This run uses the ASAP7 PDK with modified .lib files. The gates' delay, capacitance and power values were changed, so the results differ from those of the original ASAP7. The other PDK files (.lef, .gds, wire RC) are unchanged.

--- src/rtl/scanner_video_pkg.sv ---
// Shared types and constants for the scanner video path stream consumers.
package scanner_video_pkg;

  // Bit positions inside the {field, vsync, hsync} control word
  localparam int unsigned FVH_W = 3;
  localparam int unsigned FVH_F = 2;
  localparam int unsigned FVH_V = 1;
  localparam int unsigned FVH_H = 0;

  // Default frame geometry and blur window half-width
  localparam int unsigned IMG_WIDTH_DEF  = 720;
  localparam int unsigned IMG_HEIGHT_DEF = 480;
  localparam int unsigned HALF_K_DEF     = 2;

  // Datapath and counter widths
  localparam int unsigned PX_W  = 8;
  localparam int unsigned COL_W = 10;
  localparam int unsigned ROW_W = 9;
  localparam int unsigned CNT_W = 11;

  typedef enum logic [1:0] {
    SYNC   = 2'd0,
    ACTIVE = 2'd1,
    SKIP   = 2'd2
  } stream_state_e;

  // Per-frame configuration captured at vsync fall
  typedef struct packed {
    logic            enable;
    logic [PX_W-1:0] border_val;
  } stream_cfg_t;

endpackage

--- src/rtl/fvh_edge_det.sv ---
// Registers the fvh control word and flags vsync/hsync transitions.
module fvh_edge_det
  import scanner_video_pkg::*;
(
  input  logic             clk,
  input  logic             reset,
  input  logic [FVH_W-1:0] fvh_in,
  output logic [FVH_W-1:0] fvh_q,
  output logic             v_rise_c,
  output logic             v_fall_c,
  output logic             h_rise_c,
  output logic             h_fall_c
);

  // One-cycle history of the control word
  always_ff @(posedge clk or negedge reset) begin
    if (!reset) begin
      fvh_q <= '0;
    end else begin
      fvh_q <= fvh_in;
    end
  end

  // Transitions are flagged in the cycle the new level arrives
  assign v_rise_c =  fvh_in[FVH_V] & ~fvh_q[FVH_V];
  assign v_fall_c = ~fvh_in[FVH_V] &  fvh_q[FVH_V];
  assign h_rise_c =  fvh_in[FVH_H] & ~fvh_q[FVH_H];
  assign h_fall_c = ~fvh_in[FVH_H] &  fvh_q[FVH_H];

endmodule

--- src/rtl/blur_stream_ctrl.sv ---
// Output sequencer for the 5x5 blur stage: position tracking, border
// substitution, per-frame gating and line-length error reporting.
module blur_stream_ctrl
  import scanner_video_pkg::*;
#(
  parameter int unsigned IMG_WIDTH  = IMG_WIDTH_DEF,
  parameter int unsigned IMG_HEIGHT = IMG_HEIGHT_DEF,
  parameter int unsigned HALF_K     = HALF_K_DEF
) (
  input  logic        clk,
  input  logic        reset,
  input  logic [2:0]  fvh_in,
  input  logic        dv_in,
  input  logic [7:0]  blur_px,
  input  logic        cfg_enable,
  input  logic [7:0]  cfg_border_val,
  input  logic        err_clr,
  output logic [7:0]  px_out,
  output logic        px_valid,
  output logic        px_interior,
  output logic [9:0]  x_out,
  output logic [8:0]  y_out,
  output logic        frame_done,
  output logic        line_err
);

  localparam int unsigned WIN = 2 * HALF_K;

  stream_state_e    state;
  stream_cfg_t      cfg_q;
  logic [COL_W-1:0] col;
  logic [ROW_W-1:0] row;
  logic [CNT_W-1:0] col_count;

  logic [FVH_W-1:0] fvh_q;
  logic             v_rise_c;
  logic             v_fall_c;
  logic             h_rise_c;
  logic             h_fall_c;
  logic             unused_fvh;

  logic             active_c;
  logic [CNT_W-1:0] line_len_c;
  logic             line_bad_c;
  logic             err_set_c;
  logic             interior_c;
  logic [COL_W-1:0] x_c;
  logic [ROW_W-1:0] y_c;
  logic [COL_W-1:0] col_inc_c;
  logic [ROW_W-1:0] row_inc_c;

  fvh_edge_det u_fvh_edge_det (
    .clk      (clk),
    .reset    (reset),
    .fvh_in   (fvh_in),
    .fvh_q    (fvh_q),
    .v_rise_c (v_rise_c),
    .v_fall_c (v_fall_c),
    .h_rise_c (h_rise_c),
    .h_fall_c (h_fall_c)
  );

  // Field bit and hsync fall are not needed by this consumer
  assign unused_fvh = ^{fvh_q, h_fall_c};

  // Line length includes a pixel arriving with the hsync rise
  assign active_c   = (state == ACTIVE);
  assign line_len_c = col_count + CNT_W'(dv_in);
  assign line_bad_c = (line_len_c != CNT_W'(IMG_WIDTH)) && (line_len_c != '0);
  assign err_set_c  = active_c && h_rise_c && line_bad_c;

  // Window classification and window-center coordinates of the current pixel
  assign interior_c = (col >= COL_W'(WIN)) && (row >= ROW_W'(WIN));
  assign x_c = (col < COL_W'(HALF_K)) ? col + COL_W'(IMG_WIDTH - HALF_K)
                                      : col - COL_W'(HALF_K);
  assign y_c = (row < ROW_W'(HALF_K)) ? '0 : row - ROW_W'(HALF_K);

  // Saturating position increments
  assign col_inc_c = (col == COL_W'(IMG_WIDTH - 1))  ? col : col + COL_W'(1);
  assign row_inc_c = (row == ROW_W'(IMG_HEIGHT - 1)) ? row : row + ROW_W'(1);

  // Frame FSM, position counters, output pipeline and sticky error flag
  always_ff @(posedge clk or negedge reset) begin
    if (!reset) begin
      state       <= SYNC;
      cfg_q       <= '0;
      col         <= '0;
      row         <= '0;
      col_count   <= '0;
      px_out      <= '0;
      px_valid    <= 1'b0;
      px_interior <= 1'b0;
      x_out       <= '0;
      y_out       <= '0;
      frame_done  <= 1'b0;
      line_err    <= 1'b0;
    end else begin
      frame_done <= 1'b0;
      px_valid   <= active_c & dv_in;

      if (active_c && dv_in) begin
        px_out      <= interior_c ? blur_px : cfg_q.border_val;
        px_interior <= interior_c;
        x_out       <= x_c;
        y_out       <= y_c;
      end

      if (err_set_c) begin
        line_err <= 1'b1;
      end else if (err_clr) begin
        line_err <= 1'b0;
      end

      case (state)
        ACTIVE: begin
          if (dv_in) begin
            col       <= col_inc_c;
            col_count <= col_count + CNT_W'(1);
          end
          if (h_rise_c) begin
            if (line_len_c != '0) begin
              row <= row_inc_c;
            end
            col       <= '0;
            col_count <= '0;
          end
          if (v_rise_c) begin
            frame_done <= 1'b1;
            state      <= SYNC;
          end
        end
        SKIP: begin
          if (v_rise_c) begin
            state <= SYNC;
          end
        end
        SYNC: begin
          state <= SYNC;
        end
        default: begin
          state <= SYNC;
        end
      endcase

      // Frame start overrides everything: capture config and restart counting
      if (v_fall_c) begin
        cfg_q     <= '{enable: cfg_enable, border_val: cfg_border_val};
        col       <= '0;
        row       <= '0;
        col_count <= '0;
        state     <= cfg_enable ? ACTIVE : SKIP;
      end
    end
  end

endmodule

--- config.mk ---
export PLATFORM = asap7
export DESIGN_NAME = blur_stream_ctrl
export DESIGN_NICKNAME = d
export VERILOG_FILES = /design/src/rtl/scanner_video_pkg.sv /design/src/rtl/fvh_edge_det.sv /design/src/rtl/blur_stream_ctrl.sv
export SDC_FILE = /design/constraint.sdc
export NUM_CORES = 1
export LEC_CHECK = 0
export ABC_AREA = 1
export BUFFER_PORTS_ARGS = -buffer_cell BUFx4_ASAP7_75t_R
export CAP_MARGIN = 20
export CELL_PAD_IN_SITES_DETAIL_PLACEMENT = 1
export CELL_PAD_IN_SITES_GLOBAL_PLACEMENT = 1
export CORE_MARGIN = 1
export CORE_UTILIZATION = 35
export CORNER = TC
export CTS_CLUSTER_DIAMETER = 5
export DETAILED_ROUTE_END_ITERATION = 6
export GPL_ROUTABILITY_DRIVEN = 0
export HOLD_SLACK_MARGIN = 15.0
export MAX_ROUTING_LAYER = M5
export PLACE_DENSITY_LB_ADDON = 0.1
export SLEW_MARGIN = 20
export SYNTH_ARGS = -nofsm -noshare
export SYNTH_HDL_FRONTEND = slang
export SYNTH_SLANG_ARGS = --single-unit
export TC_NLDM_LIB_FILES = /design/modified/asap7sc7p5t_AO_RVT_TT_nldm_211120.lib /design/modified/asap7sc7p5t_INVBUF_RVT_TT_nldm_220122.lib /design/modified/asap7sc7p5t_OA_RVT_TT_nldm_211120.lib /design/modified/asap7sc7p5t_SIMPLE_RVT_TT_nldm_211120.lib /design/modified/asap7sc7p5t_SEQ_RVT_TT_nldm_220123.lib
--- constraint.sdc ---
# times in ps, capacitances in fF
create_clock -name clk -period 1040 [get_ports clk]
set_input_delay 104 -clock clk [delete_from_list [all_inputs] [get_ports clk]]
set_output_delay 104 -clock clk [all_outputs]
set_load 2 [all_outputs]
--- asap7_excerpts/config.mk ---
# From asap7/config.mk (excerpt)
# The design's config.mk overrides what is set with ?=.
export DONT_USE_CELLS          = *x1p*_ASAP7* *xp*_ASAP7*
export DONT_USE_CELLS          += SDF* ICG*
export IO_PLACER_H             ?= M4
export IO_PLACER_V             ?= M5
export PLACE_DENSITY ?= 0.60
export MIN_ROUTING_LAYER       ?= M2
export MIN_CLK_ROUTING_LAYER   ?= M4
export MAX_ROUTING_LAYER       ?= M7
--- asap7_excerpts/tech.lef ---
# From asap7/lef/asap7_tech_1x_201209.lef (excerpt)
LAYER M2
  TYPE ROUTING ;
  DIRECTION HORIZONTAL ;
  WIDTH 0.018 ;
  PITCH 0.045 0.036 ;
END M2
LAYER M3
  TYPE ROUTING ;
  DIRECTION VERTICAL ;
  PITCH 0.036 ;
  WIDTH 0.018 ;
END M3
LAYER M4
  TYPE ROUTING ;
  DIRECTION HORIZONTAL ;
  PITCH 0.048 ;
  WIDTH 0.024 ;
END M4
LAYER M5
  TYPE ROUTING ;
  DIRECTION VERTICAL ;
  PITCH 0.048 ;
  WIDTH 0.024 ;
END M5
LAYER M6
  TYPE ROUTING ;
  DIRECTION HORIZONTAL ;
  PITCH 0.064 ;
  WIDTH 0.032 ;
END M6
LAYER M7
  TYPE ROUTING ;
  DIRECTION VERTICAL ;
  PITCH 0.064 ;
  WIDTH 0.032 ;
  TYPE ROUTING ;
  DIRECTION VERTICAL ;
END M7
# From asap7/lef/asap7sc7p5t_28_R_1x_220121a.lef (excerpt)
SITE asap7sc7p5t
  CLASS CORE ;
  SIZE 0.054 BY 0.270 ;
END asap7sc7p5t
--- asap7_excerpts/setRC.tcl ---
# From asap7/setRC.tcl (excerpt)
# Resistance in kohm and capacitance in fF, per um of wire. Final timing uses extracted values instead.
set_layer_rc -layer M2 -resistance 4.62311E-02 -capacitance 1.84542E-01
set_layer_rc -layer M3 -resistance 3.63251E-02 -capacitance 1.53955E-01
set_layer_rc -layer M4 -resistance 2.03083E-02 -capacitance 1.89434E-01
set_layer_rc -layer M5 -resistance 1.93005E-02 -capacitance 1.71593E-01
set_layer_rc -layer M6 -resistance 1.18619E-02 -capacitance 1.76146E-01
set_layer_rc -layer M7 -resistance 1.25311E-02 -capacitance 1.47030E-01
set_wire_rc -signal -resistance 3.23151E-02 -capacitance 1.73323E-01
set_wire_rc -clock -resistance 5.13971E-02 -capacitance 1.44549E-01
--- asap7_excerpts/modified/cells.lib ---
/* Modified .lib (not the original ASAP7 values) */
/* An excerpt, not the whole library; the values are the modified ones that the flow read. Cells:
   for some kinds of gate, the type with the most instances after synthesis of run 1. It also covers
   part of the worst setup path after synthesis of run 1. Delay tables are given for some arcs of
   that path, cut to the rows and columns near its slews and loads. Of an arc's conditions, only
   those that set its delay on the path are kept. Further tables are examples, with their first few
   index points only. Units and nominal conditions, the same in each file, are given once.
   Everything else is left out. */
/* /design/modified/asap7sc7p5t_AO_RVT_TT_nldm_211120.lib (modified) */
library (asap7sc7p5t_AO_RVT_TT_nldm_211120) {
  delay_model : table_lookup;
  capacitive_load_unit (1,ff);
  leakage_power_unit : "1pW";
  time_unit : "1ps";
  voltage_unit : "1V";
  nom_voltage : 0.7;
  lu_table_template (delay_template_7x7_x1) {
    variable_1 : input_net_transition;
    variable_2 : total_output_net_capacitance;
  }
  cell (AO21x1_ASAP7_75t_R) {
    area : 0.08748;
    leakage_power () {
      value : 90.9998;
    }
    pin (Y) {
      direction : output;
      function : "(A1 * A2) + (B)";
      timing () {
        related_pin : "A1";
        timing_sense : positive_unate;
        timing_type : combinational;
        cell_rise (delay_template_7x7_x1) {
          index_1 ("5, 10, 20");
          index_2 ("0.72, 1.44, 2.88");
          values ( \
            "21.7088, 25.9696, 33.7121", \
            "23.1512, 27.41, 35.1454", \
            "25.8009, 30.0642, 37.8153" \
          );
        }
      }
    }
    pin (A1) {
      direction : input;
      capacitance : 0.550465;
    }
    pin (A2) {
      direction : input;
      capacitance : 0.56432;
    }
    pin (B) {
      direction : input;
      capacitance : 0.56503;
    }
  }
}
/* /design/modified/asap7sc7p5t_INVBUF_RVT_TT_nldm_220122.lib (modified) */
library (asap7sc7p5t_INVBUF_RVT_TT_nldm_211120) {
  lu_table_template (delay_template_7x7_x1) {
    variable_1 : input_net_transition;
    variable_2 : total_output_net_capacitance;
  }
  cell (BUFx2_ASAP7_75t_R) {
    area : 0.0729;
    leakage_power () {
      value : 136.426;
    }
    pin (Y) {
      direction : output;
      function : "A";
    }
    pin (A) {
      direction : input;
      capacitance : 0.737305;
    }
  }
  cell (BUFx6f_ASAP7_75t_R) {
    area : 0.1458;
    pin (Y) {
      direction : output;
      function : "A";
      timing () {
        related_pin : "A";
        timing_sense : positive_unate;
        timing_type : combinational;
        cell_rise (delay_template_7x7_x1) {
          index_1 ("20, 40, 80");
          index_2 ("5.76, 11.52, 23.04");
          values ( \
            "20.8043, 24.7907, 32.2538", \
            "25.5593, 29.5895, 37.09", \
            "32.0579, 36.1582, 43.6684" \
          );
        }
      }
    }
    pin (A) {
      direction : input;
      capacitance : 1.65996;
    }
  }
  cell (INVx1_ASAP7_75t_R) {
    area : 0.04374;
    leakage_power () {
      value : 43.9966;
    }
    pin (Y) {
      direction : output;
      function : "!A";
      timing () {
        related_pin : "A";
        timing_sense : negative_unate;
        timing_type : combinational;
        cell_rise (delay_template_7x7_x1) {
          index_1 ("5, 10");
          index_2 ("0.72, 1.44, 2.88");
          values ( \
            "7.18344, 10.2349, 16.1985", \
            "9.04733, 12.0805, 18.0054" \
          );
        }
      }
    }
    pin (A) {
      direction : input;
      capacitance : 0.917493;
    }
  }
}
/* /design/modified/asap7sc7p5t_OA_RVT_TT_nldm_211120.lib (modified) */
library (asap7sc7p5t_OA_RVT_TT_nldm_211120) {
  lu_table_template (delay_template_7x7_x1) {
    variable_1 : input_net_transition;
    variable_2 : total_output_net_capacitance;
  }
  power_lut_template (power_template_7x7_x1) {
    variable_1 : input_transition_time;
    variable_2 : total_output_net_capacitance;
  }
  cell (OAI21x1_ASAP7_75t_R) {
    area : 0.11664;
    leakage_power () {
      value : 93.857;
    }
    pin (Y) {
      direction : output;
      function : "(!A1 * !A2) + (!B)";
      timing () {
        related_pin : "A2";
        timing_sense : negative_unate;
        timing_type : combinational;
        cell_rise (delay_template_7x7_x1) {
          index_1 ("20, 40");
          index_2 ("5.76, 11.52");
          values ( \
            "31.6667, 52.3633", \
            "36.6372, 57.5051" \
          );
        }
      }
      internal_power () {
        related_pin : "B";
        when : "(!A1 * A2)";
        rise_power (power_template_7x7_x1) {
          index_1 ("5, 10");
          index_2 ("0.72, 1.44");
          values ( \
            "0.309415, 0.312738", \
            "0.300402, 0.306421" \
          );
        }
      }
    }
    pin (A1) {
      direction : input;
      capacitance : 1.37938;
    }
    pin (A2) {
      direction : input;
      capacitance : 1.1811;
    }
    pin (B) {
      direction : input;
      capacitance : 1.55086;
    }
  }
}
/* /design/modified/asap7sc7p5t_SIMPLE_RVT_TT_nldm_211120.lib (modified) */
library (asap7sc7p5t_SIMPLE_RVT_TT_nldm_211120) {
  lu_table_template (delay_template_7x7_x1) {
    variable_1 : input_net_transition;
    variable_2 : total_output_net_capacitance;
  }
  power_lut_template (power_template_7x7_x1) {
    variable_1 : input_transition_time;
    variable_2 : total_output_net_capacitance;
  }
  cell (AND3x1_ASAP7_75t_R) {
    area : 0.08748;
    leakage_power () {
      value : 108.821;
    }
    pin (Y) {
      direction : output;
      function : "(A * B * C)";
      timing () {
        related_pin : "A";
        timing_sense : positive_unate;
        timing_type : combinational;
        cell_rise (delay_template_7x7_x1) {
          index_1 ("5, 10");
          index_2 ("0.72, 1.44, 2.88");
          values ( \
            "26.2838, 30.8227, 38.585", \
            "27.8388, 32.4344, 40.1076" \
          );
        }
      }
    }
    pin (A) {
      direction : input;
      capacitance : 0.719501;
    }
    pin (B) {
      direction : input;
      capacitance : 0.674678;
    }
    pin (C) {
      direction : input;
      capacitance : 0.673794;
    }
  }
  cell (NAND2x1_ASAP7_75t_R) {
    area : 0.08748;
    leakage_power () {
      value : 76.6378;
    }
    pin (Y) {
      direction : output;
      function : "(!A) + (!B)";
      internal_power () {
        related_pin : "B";
        rise_power (power_template_7x7_x1) {
          index_1 ("5, 10");
          index_2 ("0.72, 1.44, 2.88");
          values ( \
            "0.155116, 0.161286, 0.166284", \
            "0.149014, 0.153848, 0.15944" \
          );
        }
      }
    }
    pin (A) {
      direction : input;
      capacitance : 0.970379;
    }
    pin (B) {
      direction : input;
      capacitance : 0.970524;
    }
  }
  cell (NAND3x1_ASAP7_75t_R) {
    area : 0.16038;
    pin (Y) {
      direction : output;
      function : "(!A) + (!B) + (!C)";
      timing () {
        related_pin : "C";
        timing_sense : negative_unate;
        timing_type : combinational;
        cell_rise (delay_template_7x7_x1) {
          index_1 ("10, 20");
          index_2 ("0.72, 1.44");
          values ( \
            "17.9039, 21.3712", \
            "22.0428, 25.3559" \
          );
        }
      }
    }
    pin (A) {
      direction : input;
      capacitance : 1.26771;
    }
    pin (B) {
      direction : input;
      capacitance : 1.23512;
    }
    pin (C) {
      direction : input;
      capacitance : 1.18384;
    }
  }
  cell (NOR2x1_ASAP7_75t_R) {
    area : 0.08748;
    leakage_power () {
      value : 85.3453;
    }
    pin (Y) {
      direction : output;
      function : "(!A * !B)";
    }
    pin (A) {
      direction : input;
      capacitance : 1.14155;
    }
    pin (B) {
      direction : input;
      capacitance : 1.15959;
    }
  }
  cell (NOR2x2_ASAP7_75t_R) {
    area : 0.1458;
    pin (Y) {
      direction : output;
      function : "(!A * !B)";
      timing () {
        related_pin : "A";
        timing_sense : negative_unate;
        timing_type : combinational;
        cell_fall (delay_template_7x7_x1) {
          index_1 ("80, 160");
          index_2 ("2.88, 5.76");
          values ( \
            "34.2378, 44.1509", \
            "46.4814, 59.8304" \
          );
        }
      }
    }
    pin (A) {
      direction : input;
      capacitance : 2.2011;
    }
    pin (B) {
      direction : input;
      capacitance : 2.33795;
    }
  }
  cell (OR4x1_ASAP7_75t_R) {
    area : 0.10206;
    leakage_power () {
      value : 100.374;
    }
    pin (Y) {
      direction : output;
      function : "(A) + (B) + (C) + (D)";
      timing () {
        related_pin : "A";
        timing_sense : positive_unate;
        timing_type : combinational;
        cell_rise (delay_template_7x7_x1) {
          index_1 ("5, 10, 20");
          index_2 ("0.72, 1.44, 2.88");
          values ( \
            "22.4042, 27.4933, 37.1594", \
            "25.2177, 30.2827, 39.9579", \
            "30.0565, 35.1244, 44.8122" \
          );
        }
      }
    }
    pin (A) {
      direction : input;
      capacitance : 0.590213;
    }
    pin (B) {
      direction : input;
      capacitance : 0.546336;
    }
    pin (C) {
      direction : input;
      capacitance : 0.542299;
    }
    pin (D) {
      direction : input;
      capacitance : 0.56156;
    }
  }
  cell (TIEHIx1_ASAP7_75t_R) {
    area : 0.04374;
    leakage_power () {
      value : 0.675161;
    }
    pin (H) {
      direction : output;
      function : "1";
    }
  }
  cell (XOR2x2_ASAP7_75t_R) {
    area : 0.16038;
    leakage_power () {
      value : 150.756;
    }
    pin (Y) {
      direction : output;
      function : "(A * !B) + (!A * B)";
      timing () {
        related_pin : "A";
        timing_sense : positive_unate;
        timing_type : combinational;
        when : "!B";
        cell_fall (delay_template_7x7_x1) {
          index_1 ("20, 40");
          index_2 ("1.44, 2.88, 5.76");
          values ( \
            "28.3019, 31.6256, 37.064", \
            "34.3061, 37.6317, 43.0843" \
          );
        }
      }
    }
    pin (A) {
      direction : input;
      capacitance : 1.00371;
    }
    pin (B) {
      direction : input;
      capacitance : 1.05951;
    }
  }
}
/* /design/modified/asap7sc7p5t_SEQ_RVT_TT_nldm_220123.lib (modified) */
library (asap7sc7p5t_SEQ_RVT_TT_nldm_220123) {
  lu_table_template (delay_template_7x7) {
    variable_1 : input_net_transition;
    variable_2 : total_output_net_capacitance;
  }
  power_lut_template (passive_power_template_7x1) {
    variable_1 : input_transition_time;
  }
  cell (DFFASRHQNx1_ASAP7_75t_R) {
    area : 0.37908;
    leakage_power () {
      value : 314.525;
    }
    pin (QN) {
      direction : output;
      function : "IQN";
      timing () {
        related_pin : "CLK";
        timing_sense : non_unate;
        timing_type : rising_edge;
        cell_rise (delay_template_7x7) {
          index_1 ("5, 10");
          index_2 ("5.76, 11.52");
          values ( \
            "102.05, 133.369", \
            "104.282, 135.601" \
          );
        }
      }
    }
    pin (CLK) {
      direction : input;
      capacitance : 0.555479;
      internal_power () {
        when : "(!D * !RESETN * !SETN * !QN)";
        rise_power (passive_power_template_7x1) {
          index_1 ("5, 10");
          values ( \
            "0.226962, 0.224492" \
          );
        }
      }
    }
    pin (D) {
      direction : input;
      capacitance : 0.674015;
    }
    pin (RESETN) {
      direction : input;
      capacitance : 0.887748;
    }
    pin (SETN) {
      direction : input;
      capacitance : 1.29534;
    }
    ff (IQN,IQNN) {
      clear : "!SETN";
      clocked_on : "CLK";
      next_state : "!D";
      preset : "!RESETN";
    }
  }
}
Results with the modified .lib:
=== Yosys cells after proc, flatten, opt, wreduce, memory -nomap -nowiden ===
Cells that the tools add are included.

* Output and inout bits: 31
* Logic and storage cells: 79
* Bits in latches: 0
* Register bits: 73
* Memory bits (writable): 0
* ROM bits: 0
* Memories kept: 0

* Bitwise gates (word level): 7
* Add/sub/neg operators: 7
* Order comparisons: 4
* Multiply operators: 0
* Div/mod/pow operators: 0
* Equality and inequality tests: 8
* Shift operators: 0
* Reductions and logical operators: 15
* Multiplexer cells: 25

{| class="wikitable"
|+ Operators with widths
! kind !! number
|-
| two-way mux 10 bit || 6
|-
| two-way mux 9 bit || 6
|-
| two-way mux 11 bit || 4
|-
| adder 11 x 1 -> 11 bit || 1
|-
| adder 11 x 1 -> 11 bit, second input constant || 1
|-
| inequality test 11 x 10 -> 1 bit, second input constant || 1
|-
| nonzero test 11 bit || 1
|-
| adder 10 x 1 -> 10 bit, second input constant || 1
|-
| adder 10 bit, second input constant || 1
|-
| equality test 10 bit, second input constant || 1
|-
| >= comparator 10 x 3 -> 1 bit, second input constant || 1
|-
| less-than comparator 10 x 2 -> 1 bit, second input constant || 1
|-
| subtractor 10 x 2 -> 10 bit, second input constant || 1
|-
| adder 9 x 1 -> 9 bit, second input constant || 1
|-
| equality test 9 bit, second input constant || 1
|-
| >= comparator 9 x 3 -> 1 bit, second input constant || 1
|-
| less-than comparator 9 x 2 -> 1 bit, second input constant || 1
|-
| subtractor 9 x 2 -> 9 bit, second input constant || 1
|-
| two-way mux 2 bit || 4
|-
| two-way mux 8 bit || 1
|-
| nonzero test 2 bit || 4
|-
| logical AND 1 bit || 5
|-
| bitwise AND 1 bit || 4
|-
| two-way mux 1 bit || 4
|-
| other kinds (11) || 13
|}

=== Depth between registers and ports, before layout ===
Gate-level depths: netlist of run 1.

* Word-level depth: 6
* Mapped depth: 11
* Depth with buffers taken out: 10

=== By module ===
From an unflattened synthesis of run 1, not the netlist that was laid out.

* Cell total of the unflattened synthesis: 450
* Area, all modules: 62.271 um2

{| class="wikitable"
|+ Modules (own cells, without submodules)
! module !! area each (um2) !! cells an instance !! times used
|-
| blur_stream_ctrl || 60.492 || 439 || 1
|-
| fvh_edge_det || 1.779 || 11 || 1
|}

=== Least setup slack after synthesis of run 1 ===
Ideal clock, no wire load.

* Path kind: reg2reg
* Start: register col_count[2]
* End: register row[8]
* Cell stages (with the launch flop): 11
* Buffers on the path: 1
* Arrival: 379.4 ps
* Required time: 1,005.3 ps
* Slack: 625.9 ps
* Setup time: 34.7 ps
* Cells stage by stage: DFFASRHQNx1 -> NOR2x2 -> NAND3x2 -> NOR2x1 -> XOR2x2 -> NAND3x1 -> OAI21x1 -> OAI21x1 -> BUFx6f -> NAND2x2 -> OAI21x1

* Cells in the longest elaborated chain, start to end: 4

{| class="wikitable"
|+ RTL lines
! element !! RTL line !! source
|-
| start, declared || blur_stream_ctrl.sv:33 || <nowiki>logic [CNT_W-1:0] col_count;</nowiki>
|-
| start signal, assigned || blur_stream_ctrl.sv:118 || <nowiki>col_count <= col_count + CNT_W'(1);</nowiki>
|-
| adder 11 x 1 -> 11 bit || blur_stream_ctrl.sv:68 || <nowiki>assign line_len_c = col_count + CNT_W'(dv_in);</nowiki>
|-
| nonzero test 11 bit || blur_stream_ctrl.sv:121 || <nowiki>if (line_len_c != '0) begin</nowiki>
|-
| nonzero test 2 bit (no line) || n/a ||
|-
| AND reduction 4 bit (no line) || n/a ||
|-
| end signal, assigned || blur_stream_ctrl.sv:122 || <nowiki>row <= row_inc_c;</nowiki>
|-
| end, declared || blur_stream_ctrl.sv:32 || <nowiki>logic [ROW_W-1:0] row;</nowiki>
|}

Every way passes these cells.
A chain may end at the register's enable or synchronous reset.

=== Worst setup path after layout of run 1 ===
* Start: register state[1]
* End: register col_count[7]

* Cells in the longest elaborated chain, start to end: 3

{| class="wikitable"
|+ RTL lines
! element !! RTL line !! source
|-
| start, declared || blur_stream_ctrl.sv:29 || <nowiki>stream_state_e state;</nowiki>
|-
| start signal, assigned || blur_stream_ctrl.sv:151 || <nowiki>state <= cfg_enable ? ACTIVE : SKIP;</nowiki>
|-
| equality test 2 x 1 -> 1 bit || blur_stream_ctrl.sv:114 || <nowiki>case (state)</nowiki>
|-
| nonzero test 2 bit (no line) || n/a ||
|-
| AND reduction 2 bit (no line) || n/a ||
|}

Every way passes these cells.

=== Cells and area after synthesis of run 1, for the excerpt's cell types ===
{| class="wikitable"
|+ Cells by type
! cell !! number !! area (um2)
|-
| INVx1 || 87 || 3.805
|-
| DFFASRHQNx1 || 73 || 27.673
|-
| NAND2x1 || 59 || 5.161
|-
| NOR2x1 || 57 || 4.986
|-
| OAI21x1 || 43 || 5.016
|-
| AO21x1 || 32 || 2.799
|-
| XOR2x2 || 17 || 2.726
|-
| AND3x1 || 15 || 1.312
|-
| BUFx2 || 14 || 1.021
|-
| NAND3x1 || 6 || 0.962
|-
| NOR2x2 || 4 || 0.583
|-
| OR4x1 || 2 || 0.204
|-
| BUFx6f || 1 || 0.146
|-
| TIEHIx1 || 1 || 0.044
|-
| other types (17) || 65 || 7.990
|-
| total || 476 || 64.429
|}

=== Slew, load and delay along the worst setup path after synthesis of run 1 ===
Ideal clock, no wire load.

* Path kind: reg2reg
* Clock arrival at the launching flip-flop: 0.0 ps

{| class="wikitable"
|+ Arcs
! cell !! timing arc !! transitions !! input slew (ps) !! fanout !! output load (fF) !! cell delay (ps) !! arrival at the output (ps)
|-
| DFFASRHQNx1 || CLK -> QN || rise -> rise || 0.0 || 5 || 5.83 || 100.2 || 100.2
|-
| NOR2x2 || A -> Y || rise -> fall || 82.3 || 3 || 4.06 || 38.7 || 138.9
|-
| NAND3x2 || B -> Y || fall -> rise || 40.7 || 4 || 6.14 || 39.5 || 178.4
|-
| NOR2x1 || B -> Y || rise -> fall || 46.5 || 2 || 1.73 || 25.8 || 204.2
|-
| XOR2x2 || A -> Y || fall -> fall || 27.0 || 2 || 2.53 || 32.9 || 237.1
|-
| NAND3x1 || C -> Y || fall -> rise || 15.5 || 1 || 1.18 || 22.3 || 259.4
|-
| OAI21x1 || A2 -> Y || rise -> fall || 26.7 || 3 || 3.71 || 20.2 || 279.6
|-
| OAI21x1 || A2 -> Y || fall -> rise || 28.6 || 8 || 8.44 || 43.5 || 323.1
|-
| BUFx6f || A -> Y || rise -> rise || 75.7 || 10 || 12.63 || 36.2 || 359.2
|-
| NAND2x2 || B -> Y || rise -> fall || 22.9 || 1 || 1.55 || 12.3 || 371.6
|-
| OAI21x1 || B -> Y || fall -> rise || 13.9 || 1 || 0.67 || 7.9 || 379.4
|}

* Arrival: 379.4 ps
* Required time: 1,005.3 ps
* Slack: 625.9 ps

Results with the modified .lib:
==> results of run 1 <==
[cells in the final DEF, fill, tap and decap left out, types with 2 or more instances in the layout]
master,instances
OAI21x1,43
AND3x1,15
TIEHIx1,73
OR4x1,2
OAI22x1,11
BUFx3,2
AND2x2,12
NAND3x2,2
AO21x1,32
DFFASRHQNx1,73
NOR2x1,57
NOR3x1,2
NOR2x2,4
AOI21x1,2
INVx2,3
AND4x1,3
BUFx4,62
OA21x2,11
NAND2x1,59
NAND3x1,6
AO32x1,6
XOR2x2,17
OA211x2,4
XNOR2x2,2
BUFx8,2
INVx1,86
NAND2x2,3
INVx3,2
[cell families (layout without fill, tap and decap cells)]
family	after synthesis	after routing	share of synthesized area, %
and+or+nand+nor	167	167	25.0
AOI/OAI and AO/OA	112	112	19.3
buffers and inverters	104	160	7.90
DFF	73	73	43.0
xor gates and xnor gates	19	19	4.73
other	1	73	0.0679
[area by class of cell]
type	instances	area, µm²	share of cell area, %
inverter	89	3.94	5.14
tie	73	3.19	4.17
multi-input combinational	298	31.6	41.3
tap	98	2.86	3.73
clock inverter	3	0.248	0.323
clock buffer	13	1.55	2.02
timing repair buffer	55	5.58	7.28
sequential	73	27.7	36.1
[routing by layer]
| metal | up-vias | track usage (%) | wire, µm |
|---|---|---|---|
| M7 | - | - | 0 |
| M6 | 0 | - | 0 |
| M5 | 0 | 2.37 | 45 |
| M4 | 49 | 1.47 | 56 |
| M3 | 113 | 13.3 | 609 |
| M2 | 2402 | 14.6 | 516 |
| M1 | 1678 | - | - |
[sequential cells by signal, indices dropped and copies added (netlist names)]
register and cells:
cfg_q 8, col 10, col_count 11, frame_done 1
line_err 1, px_interior 1, px_out 8, px_valid 1
row 9, state 2, u_fvh_edge_det.fvh_q 2, x_out 10
y_out 9
[Yosys cell counts, drive strengths merged]
library cell | n | area, µm²
AOI211 | 1 | 0.175
AND3 | 15 | 1.31
OA211 | 4 | 0.467
XNOR2 | 2 | 0.321
NOR3 | 2 | 0.321
OR4 | 2 | 0.204
AND4 | 3 | 0.306
AO21 | 32 | 2.80
AO32 | 6 | 0.700
AOI21 | 2 | 0.233
OA31 | 1 | 0.219
NAND2 | 62 | 5.60
TIEHI | 1 | 0.0437
OR3 | 1 | 0.0875
OR5 | 1 | 0.117
BUF | 15 | 1.17
NOR2 | 61 | 5.57
AO22 | 1 | 0.131
OAI22 | 11 | 1.60
XOR2 | 17 | 2.73
DFFASRHQN | 73 | 27.7
OA21 | 11 | 1.12
NAND3 | 8 | 1.55
INV | 89 | 3.92
OAI21 | 43 | 5.02
AND2 | 12 | 1.05
[power groups by stage]
stage | logic, mW | registers (mW) | clock network [mW]
6_report | 0.108 | 0.0912 | 0.0617
5_1_grt | 0.114 | 0.0927 | 0.0658
4_1_cts | 0.109 | 0.0915 | 0.0633
3_5_place_dp | 0.109 | 0.0933 | 0
3_3_place_gp | 0.108 | 0.0931 | 0
2_1_floorplan | 0.0781 | 0.0897 | 0
[path summary, 6_finish.rpt]
check,from,endpoint
max in group asynchronous,reset,col[1]
max,state[1],col_count[7]
max reg2reg,state[1],col_count[7]
min reg2reg,y_out[6],y_out[6]
min in group asynchronous,reset,y_out[3]
min,fvh_in[0],u_fvh_edge_det.fvh_q[0]
==> metrics.md, run 1 <==
| Metric | Value |
|---|---|
| Hold_buf cts | 0 |
| Fmax achieved | 1.93 GHz |
| Setup WS pre-CTS | 512 ps |
| R2r setup slk | 521 ps |
| Setup WS post-layout | 521 ps |
| Synth unique cells | 31 |
| Postcts setup bufs | 0 |
| CP Buf/Inv Count | 3 |
| Die area | 242 µm² |
| Status | finished clean |
| Detail Route Antenna Nets | 0 |
| NetSw | 0.117 mW |
| Netlist Area Pre-Place | 64.4 µm² |
| First DRT Iteration DRCs | 79 |
| Largest net degree at the start of global routing | 74 |
| Initial core utilization | 36.1% |
| Share of layout cells above drive strength 1 | 21.5% |
| Post-synthesis register bit count | 73 |
| Design Area, Final | 76.7 µm² |
| Remaining Overflow, GRT | 0 |
| Hold WC Path Type | input pin to register |
| Setup TNS | 0 ps |
| Crit path cell chain | NAND2x1 -> INVx1 -> NAND2x2 -> INVx2 -> AO21x1 -> INVx1 -> AO21x1 |
| Max Cap Violations | 0 |
| Tcrit/Tclk final | 49.9% |
| First-pass GRT wire length | 2.06 mm |
| Worst Setup End Kind | register |
| Worst path depth | 7 |
| Fin. max-slew vios | 0 |
| WP data required | 1082 ps |
| Setup violators final | 0 |
| Via count | 4242 |
| Total track usage | 8.49% |
| Worst hold margin | 38.7 ps |
| DP Area | 74.9 µm² |
| R2R depth | 7 |
| Syn Inst Count | 476 |
| Total routed wirelength | 1.23 mm |
| Max FO, Critical Path | 29 |
| Hold path depth | 1 |
| Post-layout instance count excluding filler cells | 702 |
| Vias in the first global route | 4361 |
| Worst-case clock buffer depth | 2 |
| Top Ports | 55 |
| Worst-Margin Slew | 218 ps |
| Cell Int Power | 0.144 mW |
| Via/cell ratio | 6.04 |
| Yosys warnings | 1 |
| Syn Area/Cell | 0.135 µm² |
| Total CTS buffers | 9 |
| Total Power | 0.261 mW |
| PortBufs | 53 |
| # fillers | 1172 |
| Post-synthesis sequential area ratio | 43.0% |
| Die X | 15.6 µm |
| Placed cells | 686 |
| Clock Sinks | 73 |
| Leakage power | 47.3 nW |
| Worst path slowest cell | INVx2 |
| RSZ-0062 raised after global routing | no |
| HPWL after DPL | 895 µm |
| Startpoint types | register |
| Core ar. | 179 µm² |
| Fin. Hold Viols | 0 |
| Row cnt | 49 |
| Post_cts resized | 0 |
| DRC violations left | 0 |
| Combinational fraction of design power | 41.3% |
| Seq pwr share | 35.0% |
| Die Ht | 15.6 µm |
| Drt pass-1 iters | 2 |
| Worst skew pair latency | 64 ps |
| Wire per inst | 1.75 µm |
| Root buf cell | BUFx4 |
| Power density over the cells | 3400 nW/µm² |
| Cell family with the largest share of critical-path delay | buffers and inverters |
| Syn-to-layout area delta | 19.0% |
| Worst Setup Path Type | register to register |
| Htree depth | 3 |
| Clock Pin Slew Worst Setup and Hold Paths | 27 ps |
| CTS tree | built |
| Relative slew slack | 32.0% |
| Final core occ | 42.9% |
| Worst Skew | 4.95 ps |
| Switching portion of total power | 44.9% |
| CP max stage delay | 130 ps |
| Worst vdd ir | 0.000881 V |
| Post-layout min period | 519 ps |
| Fin nets | 623 |
| Clock power share | 23.7% |
| Diode count | 0 |
| Crit path DAT | 561 ps |
Power figures use the tool's default switching activity.
==> run 2, diff against run 1 <==
clock period = 535 ps   (was 1040 ps; I/O delays follow)
Results with the modified .lib:
==> run 2 against run 1 <==
First-iteration DRC count decreased by 19%. Flip-flop and latch count unchanged. Routed wire length increased by 0.98%. Die area unchanged. Clock-buffer cell count increased by 1. Via count increased by 1.7%. Critical endpoint is now row[3]. Global-route usage increased by 0.091 points. Clock power increased by 120%. Combinational power increased by 97%. Cell area increased by 3.1%. Fmax increased by 20%. Clock skew decreased by 0.28 ps.
==> metrics.md, run 2 (synthesized netlist as in run 1, its figures left out) <==
| Metric | Value |
|---|---|
| First DRT Iteration DRCs | 64 |
| Relative slew slack | 37.6% |
| Max Cap Violations | 0 |
| Die X | 15.6 µm |
| Combinational fraction of design power | 40.3% |
| Clock power share | 26.1% |
| Worst Setup End Kind | register |
| Post-layout min period | 432 ps |
| Diode count | 0 |
| M3 routed WL | 624 µm |
| Fin. Hold Viols | 0 |
| Initial core utilization | 36.1% |
| Most frequent CP cell | OAI21x1 |
| Total track usage | 8.58% |
| Top reg by flops | col_count |
| Power density over the cells | 6670 nW/µm² |
| CTS tree | built |
| Cell Int Power | 0.298 mW |
| Root buf cell | BUFx4 |
| Worst vdd ir | 0.00153 V |
| Hold path depth | 2 |
| Detail Route Antenna Nets | 0 |
| Switching portion of total power | 43.4% |
| Clock Sinks | 73 |
| Worst Skew | 4.66 ps |
| Commonest non-fill, non-tap cell in the layout | INVx1 |
| Htree depth | 3 |
| PortBufs | 53 |
| Crit path DAT | 473 ps |
| CP Buf/Inv Count | 1 |
| Syn-to-layout area delta | 22.7% |
| Setup WS pre-CTS | 104 ps |
| Crit path cell chain | NOR2x2 -> NAND3x2 -> NOR2x1 -> XOR2x2 -> NAND3x1 -> OAI21x1 -> OAI21x1 -> BUFx3 -> NAND2x1 -> OAI21x1 |
| Die area | 242 µm² |
| Max FO, Critical Path | 17 |
| Fmax achieved | 2.32 GHz |
| Cell family with the largest share of critical-path delay | simple AND/OR/NAND/NOR gates |
| Clock Pin Slew Worst Setup and Hold Paths | 26 ps |
| CP max stage delay | 113 ps |
| Worst skew pair latency | 65 ps |
| Setup WS post-layout | 103 ps |
| Die Ht | 15.6 µm |
| Via count | 4315 |
| Status | finished clean |
| Seq pwr share | 33.6% |
| Leakage power | 50.2 nW |
| RSZ-0062 raised after global routing | no |
| Largest net degree at the start of global routing | 74 |
| Fin nets | 650 |
| Total CTS buffers | 9 |
| Core ar. | 179 µm² |
| # fillers | 1173 |
| Total routed wirelength | 1.24 mm |
| WP data required | 576 ps |
| Multi-input logic area | 31.6 µm² |
| Setup violators final | 0 |
| Worst path slowest cell | DFFASRHQNx1 |
| Wire per inst | 1.70 µm |
| Drt pass-1 iters | 4 |
| M2 WL | 519 µm |
| Tcrit/Tclk final | 80.7% |
| Commonest non-fill, non-tap cells in the layout | INVx1, DFFASRHQNx1, TIEHIx1, BUFx4, NAND2x1 |
| Via/cell ratio | 5.92 |
| Row cnt | 49 |
| M4 WL | 55 µm |
| Worst-Margin Slew | 200 ps |
| Largest regs | col_count (11), col (10), x_out (10) |
| Worst Setup Path Type | register to register |
| DRC violations left | 0 |
| Worst-case clock buffer depth | 2 |
| Fin. max-slew vios | 0 |
| First-pass GRT wire length | 2.10 mm |
| Startpoint types | register |
| Remaining Overflow, GRT | 0 |
| Top Ports | 55 |
| Vias in the first global route | 4452 |
| Worst path depth | 10 |
| Hold WC Path Type | input pin to register |
| Largest register FFs | 11 |
| Share of layout cells above drive strength 1 | 24.9% |
| Setup TNS | 0 ps |
| Seq. cell area | 27.7 µm² |
| HPWL after DPL | 902 µm |
| Post_cts resized | 0 |
| NetSw | 0.229 mW |
| R2R depth | 10 |
==> run 2: cell count changes in the layout (fill, tap and decap cells not counted) <==
cell,delta
BUFx10,+1
BUFx8,-1
BUFx24,+1
BUFx2,+23
BUFx3,+4
INVx5,-1
==> run 2: repair_timing <==
action / CTS / global route
hold buffers: 23 / 0
setup buffers: 0 / 0
endpoints found under the hold margin: 47 / 0
==> run 2: stage by stage <==
stage	util, %	cell area, µm²	power [mW]	instances	hold WS [ps]
2_1_floorplan	-	67.6	0.326	548	26.2
3_3_place_gp	42.1	75.2	0.391	690	63.0
3_5_place_dp	42.1	75.2	0.393	690	63.0
4_1_cts	44.3	79.1	0.533	729	18.1
5_1_grt	44.3	79.1	0.550	729	16.8
6_report	44.3	79.1	0.527	729	21.6
==> run 2: final cells by class <==
type / instances / area share (%)
Inverter: 89 / 4.98
Clock inverter: 2 / 0.184
Multi-Input combinational cell: 298 / 40.0
Tie cell: 73 / 4.04
Tap cell: 98 / 3.61
Sequential cell: 73 / 35.0
Timing Repair Buffer: 82 / 9.63
Clock buffer: 14 / 2.55
==> run 2: final timing paths <==
check                             start  endpoint  slack [ps]
max in group asynchronous         reset  x_out[2]         458
hold / removal               cfg_enable  state[0]          22
setup / recovery           col_count[2]    row[3]         103
min in group asynchronous         reset    row[2]          22
hold reg to reg                y_out[4]  y_out[4]          73
setup reg to reg           col_count[2]    row[3]         103
==> run 2: routing by layer <==
layer	up-vias	GRT usage, %	part of all wire, %
M4	41	1.88	4.4
M3	113	13.5	50
M1	1732	-	-
M7	-	-	0
M5	0	2.03	3.1
M2	2429	14.7	42
M6	0	-	0
==> run 2: worst reg2reg max path, stage delays in order, from the launching register on <==
cell	delay, ps
DFFASRHQNx1	113
NOR2x2	42
NAND3x2	43
NOR2x1	29
XOR2x2	35
NAND3x1	23
OAI21x1	22
OAI21x1	17
BUFx3	43
NAND2x1	32
OAI21x1	11
==> run 2: power groups by stage <==
stage	clock, mW	combinational, mW	sequential, mW
after global routing	0.145	0.225	0.180
after detailed placement	0	0.212	0.181
final	0.138	0.213	0.177
after CTS	0.140	0.216	0.178
after floorplan	0	0.152	0.174
after global placement	0	0.210	0.181
==> run 3, diff against run 2 <==
ABC_AREA = 0   (was 1)
clock period = 430 ps   (was 535 ps; I/O delays follow)
Results with the modified .lib:
==> run 3 against run 2 <==
The run now ends with setup timing unresolved. Cell count fell by 3.8%. Die area decreased by 9.2%. Area after synthesis is 11% lower. Cell area decreased by 2.4%. Combinational power decreased by 11%. Clock power down 4%. Routed wire length up 0.40%. Clock-buffer cell count shrank 1. Via count barely moved. Clock skew barely moved. Critical path depth shrank 2.
==> metrics.md, run 3 <==
| Metric | Value |
|---|---|
| Clock Pin Slew Worst Setup and Hold Paths | 25 ps |
| Largest register FFs | 11 |
| CTS tree | built |
| HPWL after DPL | 917 µm |
| Max Cap Violations | 0 |
| Vias in the first global route | 4326 |
| M3 routed WL | 629 µm |
| Syn Area/Cell | 0.146 µm² |
| List of most frequent post-synthesis cells | DFFASRHQNx1, INVx1, NAND2x1 |
| Max FO, Critical Path | 6 |
| Post-synthesis sequential area ratio | 48.0% |
| Total CTS buffers | 9 |
| First-pass GRT wire length | 2.10 mm |
| Status | finished with violations |
| Drt pass-1 iters | 4 |
| Crit path cell chain | OR4x1 -> BUFx3 -> OR5x1 -> XNOR2x2 -> OA211x2 -> AND2x4 -> OR4x1 -> NAND2x1 |
| Via count | 4314 |
| Tcrit/Tclk final | 106% |
| PortBufs | 53 |
| Power density over the cells | 6640 nW/µm² |
| Total routed wirelength | 1.24 mm |
| RSZ-0062 raised after global routing | yes |
| Post-layout min period | 457 ps |
| Detail Route Antenna Nets | 0 |
| Diode count | 0 |
| Synth unique cells | 31 |
| Post-synthesis compound-gate area fraction | 18.9% |
| Commonest non-fill, non-tap cells in the layout | DFFASRHQNx1, TIEHIx1, BUFx3, BUFx4, INVx1 |
| Setup WS pre-CTS | -59.3 ps |
| Core ar. | 162 µm² |
| Worst-case clock buffer depth | 2 |
| M4 WL | 43 µm |
| Placed cells | 657 |
| Startpoint types | register |
| Synth top area cells | DFFASRHQNx1, NAND2x1, INVx1 |
| Fmax achieved | 2.19 GHz |
| Worst Setup Path Type | register to register |
| M2 WL | 532 µm |
| Largest net degree at the start of global routing | 74 |
| Netlist Area Pre-Place | 57.6 µm² |
| Hold WC Path Type | input pin to register |
| Most frequent CP cell | OR4x1 |
| Simple-gate share of the synthesized area | 22.4% |
| Total track usage | 9.37% |
| Relative slew slack | 38.6% |
| Worst hold margin | 21.5 ps |
| Setup violators final | 10 |
| Synth area leader | DFFASRHQNx1 |
| WP data required | 471 ps |
| Fin nets | 627 |
| Crit path DAT | 497 ps |
| Post-synthesis register bit count | 73 |
| Yosys top cell area share | 48.0% |
| Die X | 14.8 µm |
| Setup WS post-layout | -26.8 ps |
| CP max stage delay | 87 ps |
| Initial core utilization | 35.5% |
| Total Power | 0.512 mW |
| Synth Flop Type | DFFASRHQNx1 |
| Worst path slowest cell | DFFASRHQNx1 |
| Seq. cell area | 27.7 µm² |
| Area share of fa/ha/maj cells after synthesis | 0% |
| Largest family of logic cells by synthesized area | simple AND/OR/NAND/NOR gates |
| Leakage power | 61.2 nW |
| Via/cell ratio | 6.15 |
| Clock Sinks | 73 |
| Worst Skew | 4.62 ps |
| Largest regs | col_count (11), col (10), x_out (10) |
| Wire per inst | 1.77 µm |
| Remaining Overflow, GRT | 0 |
| Failing checks | setup timing |
| Share of layout cells above drive strength 1 | 38.9% |
| XOR/XNOR share of the synthesized area | 4.45% |
| Worst Setup End Kind | register |
| First DRT Iteration DRCs | 121 |
| Row cnt | 47 |
| Worst skew pair latency | 63 ps |
| Top Ports | 55 |
| Worst vdd ir | 0.00190 V |
| FFs w/ async S/R, synth | 100% |
| # fillers | 1080 |
| Most frequent cell after synthesis | DFFASRHQNx1 |
| Setup TNS | -182 ps |
| Syn-to-layout area delta | 33.8% |
| Die area | 220 µm² |
| Yosys warnings | 1 |
| Post-layout instance count excluding filler cells | 701 |
| DRC violations left | 0 |
| Syn Inst Count | 394 |
| Fin. Hold Viols | 0 |
| Htree depth | 3 |
| Fin. max-slew vios | 0 |
| Multi-input logic area | 26.6 µm² |
| Top reg by flops | col_count |
| Worst-Margin Slew | 197 ps |
| Die Ht | 14.8 µm |
| Root buf cell | BUFx4 |
-- run 3: cell type report --
| cell class | count | area share (%) |
|---|---|---|
| Tap cell | 94 | 3.55 |
| Timing Repair Buffer | 143 | 17.1 |
| Tie cell | 73 | 4.14 |
| Sequential cell | 73 | 35.9 |
| Clock buffer | 13 | 1.74 |
| Clock inverter | 2 | 0.189 |
| Inverter | 51 | 2.89 |
| Multi-Input combinational cell | 252 | 34.5 |
-- run 3: power by group --
| part | total, mW | internal (mW) | leakage (nW) | switching (mW) |
|---|---|---|---|---|
| combinational | 0.190 | 0.0914 | 46.8 | 0.0987 |
| sequential | 0.190 | 0.165 | 12.7 | 0.0246 |
| clock | 0.132 | 0.0504 | 1.72 | 0.0815 |
-- run 3: critical path: cells and delay by family (launching register included) --
kind            cells  cell delay (ps)
xor+xnor            1               28
flops               1               87
buf+inv             1               26
simple gates        5              251
compound gates      1               40
-- run 3: final timing paths --
kind / slack (ps) / endpoint / cells past startpoint / start
worst max-delay path: -27 / row[8] / 8 / col_count[0]
worst min-delay path: 22 / cfg_q[7] / 3 / cfg_border_val[7]
worst max register to register: -27 / row[8] / 8 / col_count[0]
worst min register to register: 74 / line_err / 1 / line_err
max in group asynchronous: 347 / frame_done / 3 / reset
min in group asynchronous: 30 / x_out[3] / 3 / reset
-- run 3: logic make-up (layout without fill, tap and decap cells) --
| kind of cell | Yosys count | count (layout) |
|---|---|---|
| AND/OR/NAND/NOR | 139 | 139 |
| AO/OA/AOI/OAI | 97 | 97 |
| flip-flops | 73 | 73 |
| buffers and inverters | 68 | 209 |
| XOR/XNOR | 16 | 16 |
| other | 1 | 73 |
-- run 3: per-stage QoR --
| step | cell area [µm²] | utilization [%] |
|---|---|---|
| after floorplan | 60.9 | - |
| after global routing | 77.1 | 47.5 |
| after global placement | 73.1 | 45.0 |
| final | 77.1 | 47.5 |
| after CTS | 76.4 | 47.1 |
| after detailed placement | 73.1 | 45.0 |
-- run 3: layer usage --
| layer | GRT usage (%) | share of wire, % | vias up |
|---|---|---|---|
| M4 | 1.53 | 3.5 | 38 |
| M6 | - | 0 | 0 |
| M1 | - | - | 1696 |
| M2 | 16.4 | 43 | 2457 |
| M5 | 2.61 | 3.1 | 0 |
| M3 | 14.6 | 51 | 123 |
| M7 | - | 0 | - |
-- run 3: what timing repair did --
action / CTS / global route
setup endpoints to repair: 18 / 18
hold buffers: 17 / 2
gates resized for setup: 0 / 3
endpoints found under the hold margin: 84 / 3
pin swaps: 19 / 13
setup buffers: 7 / 4
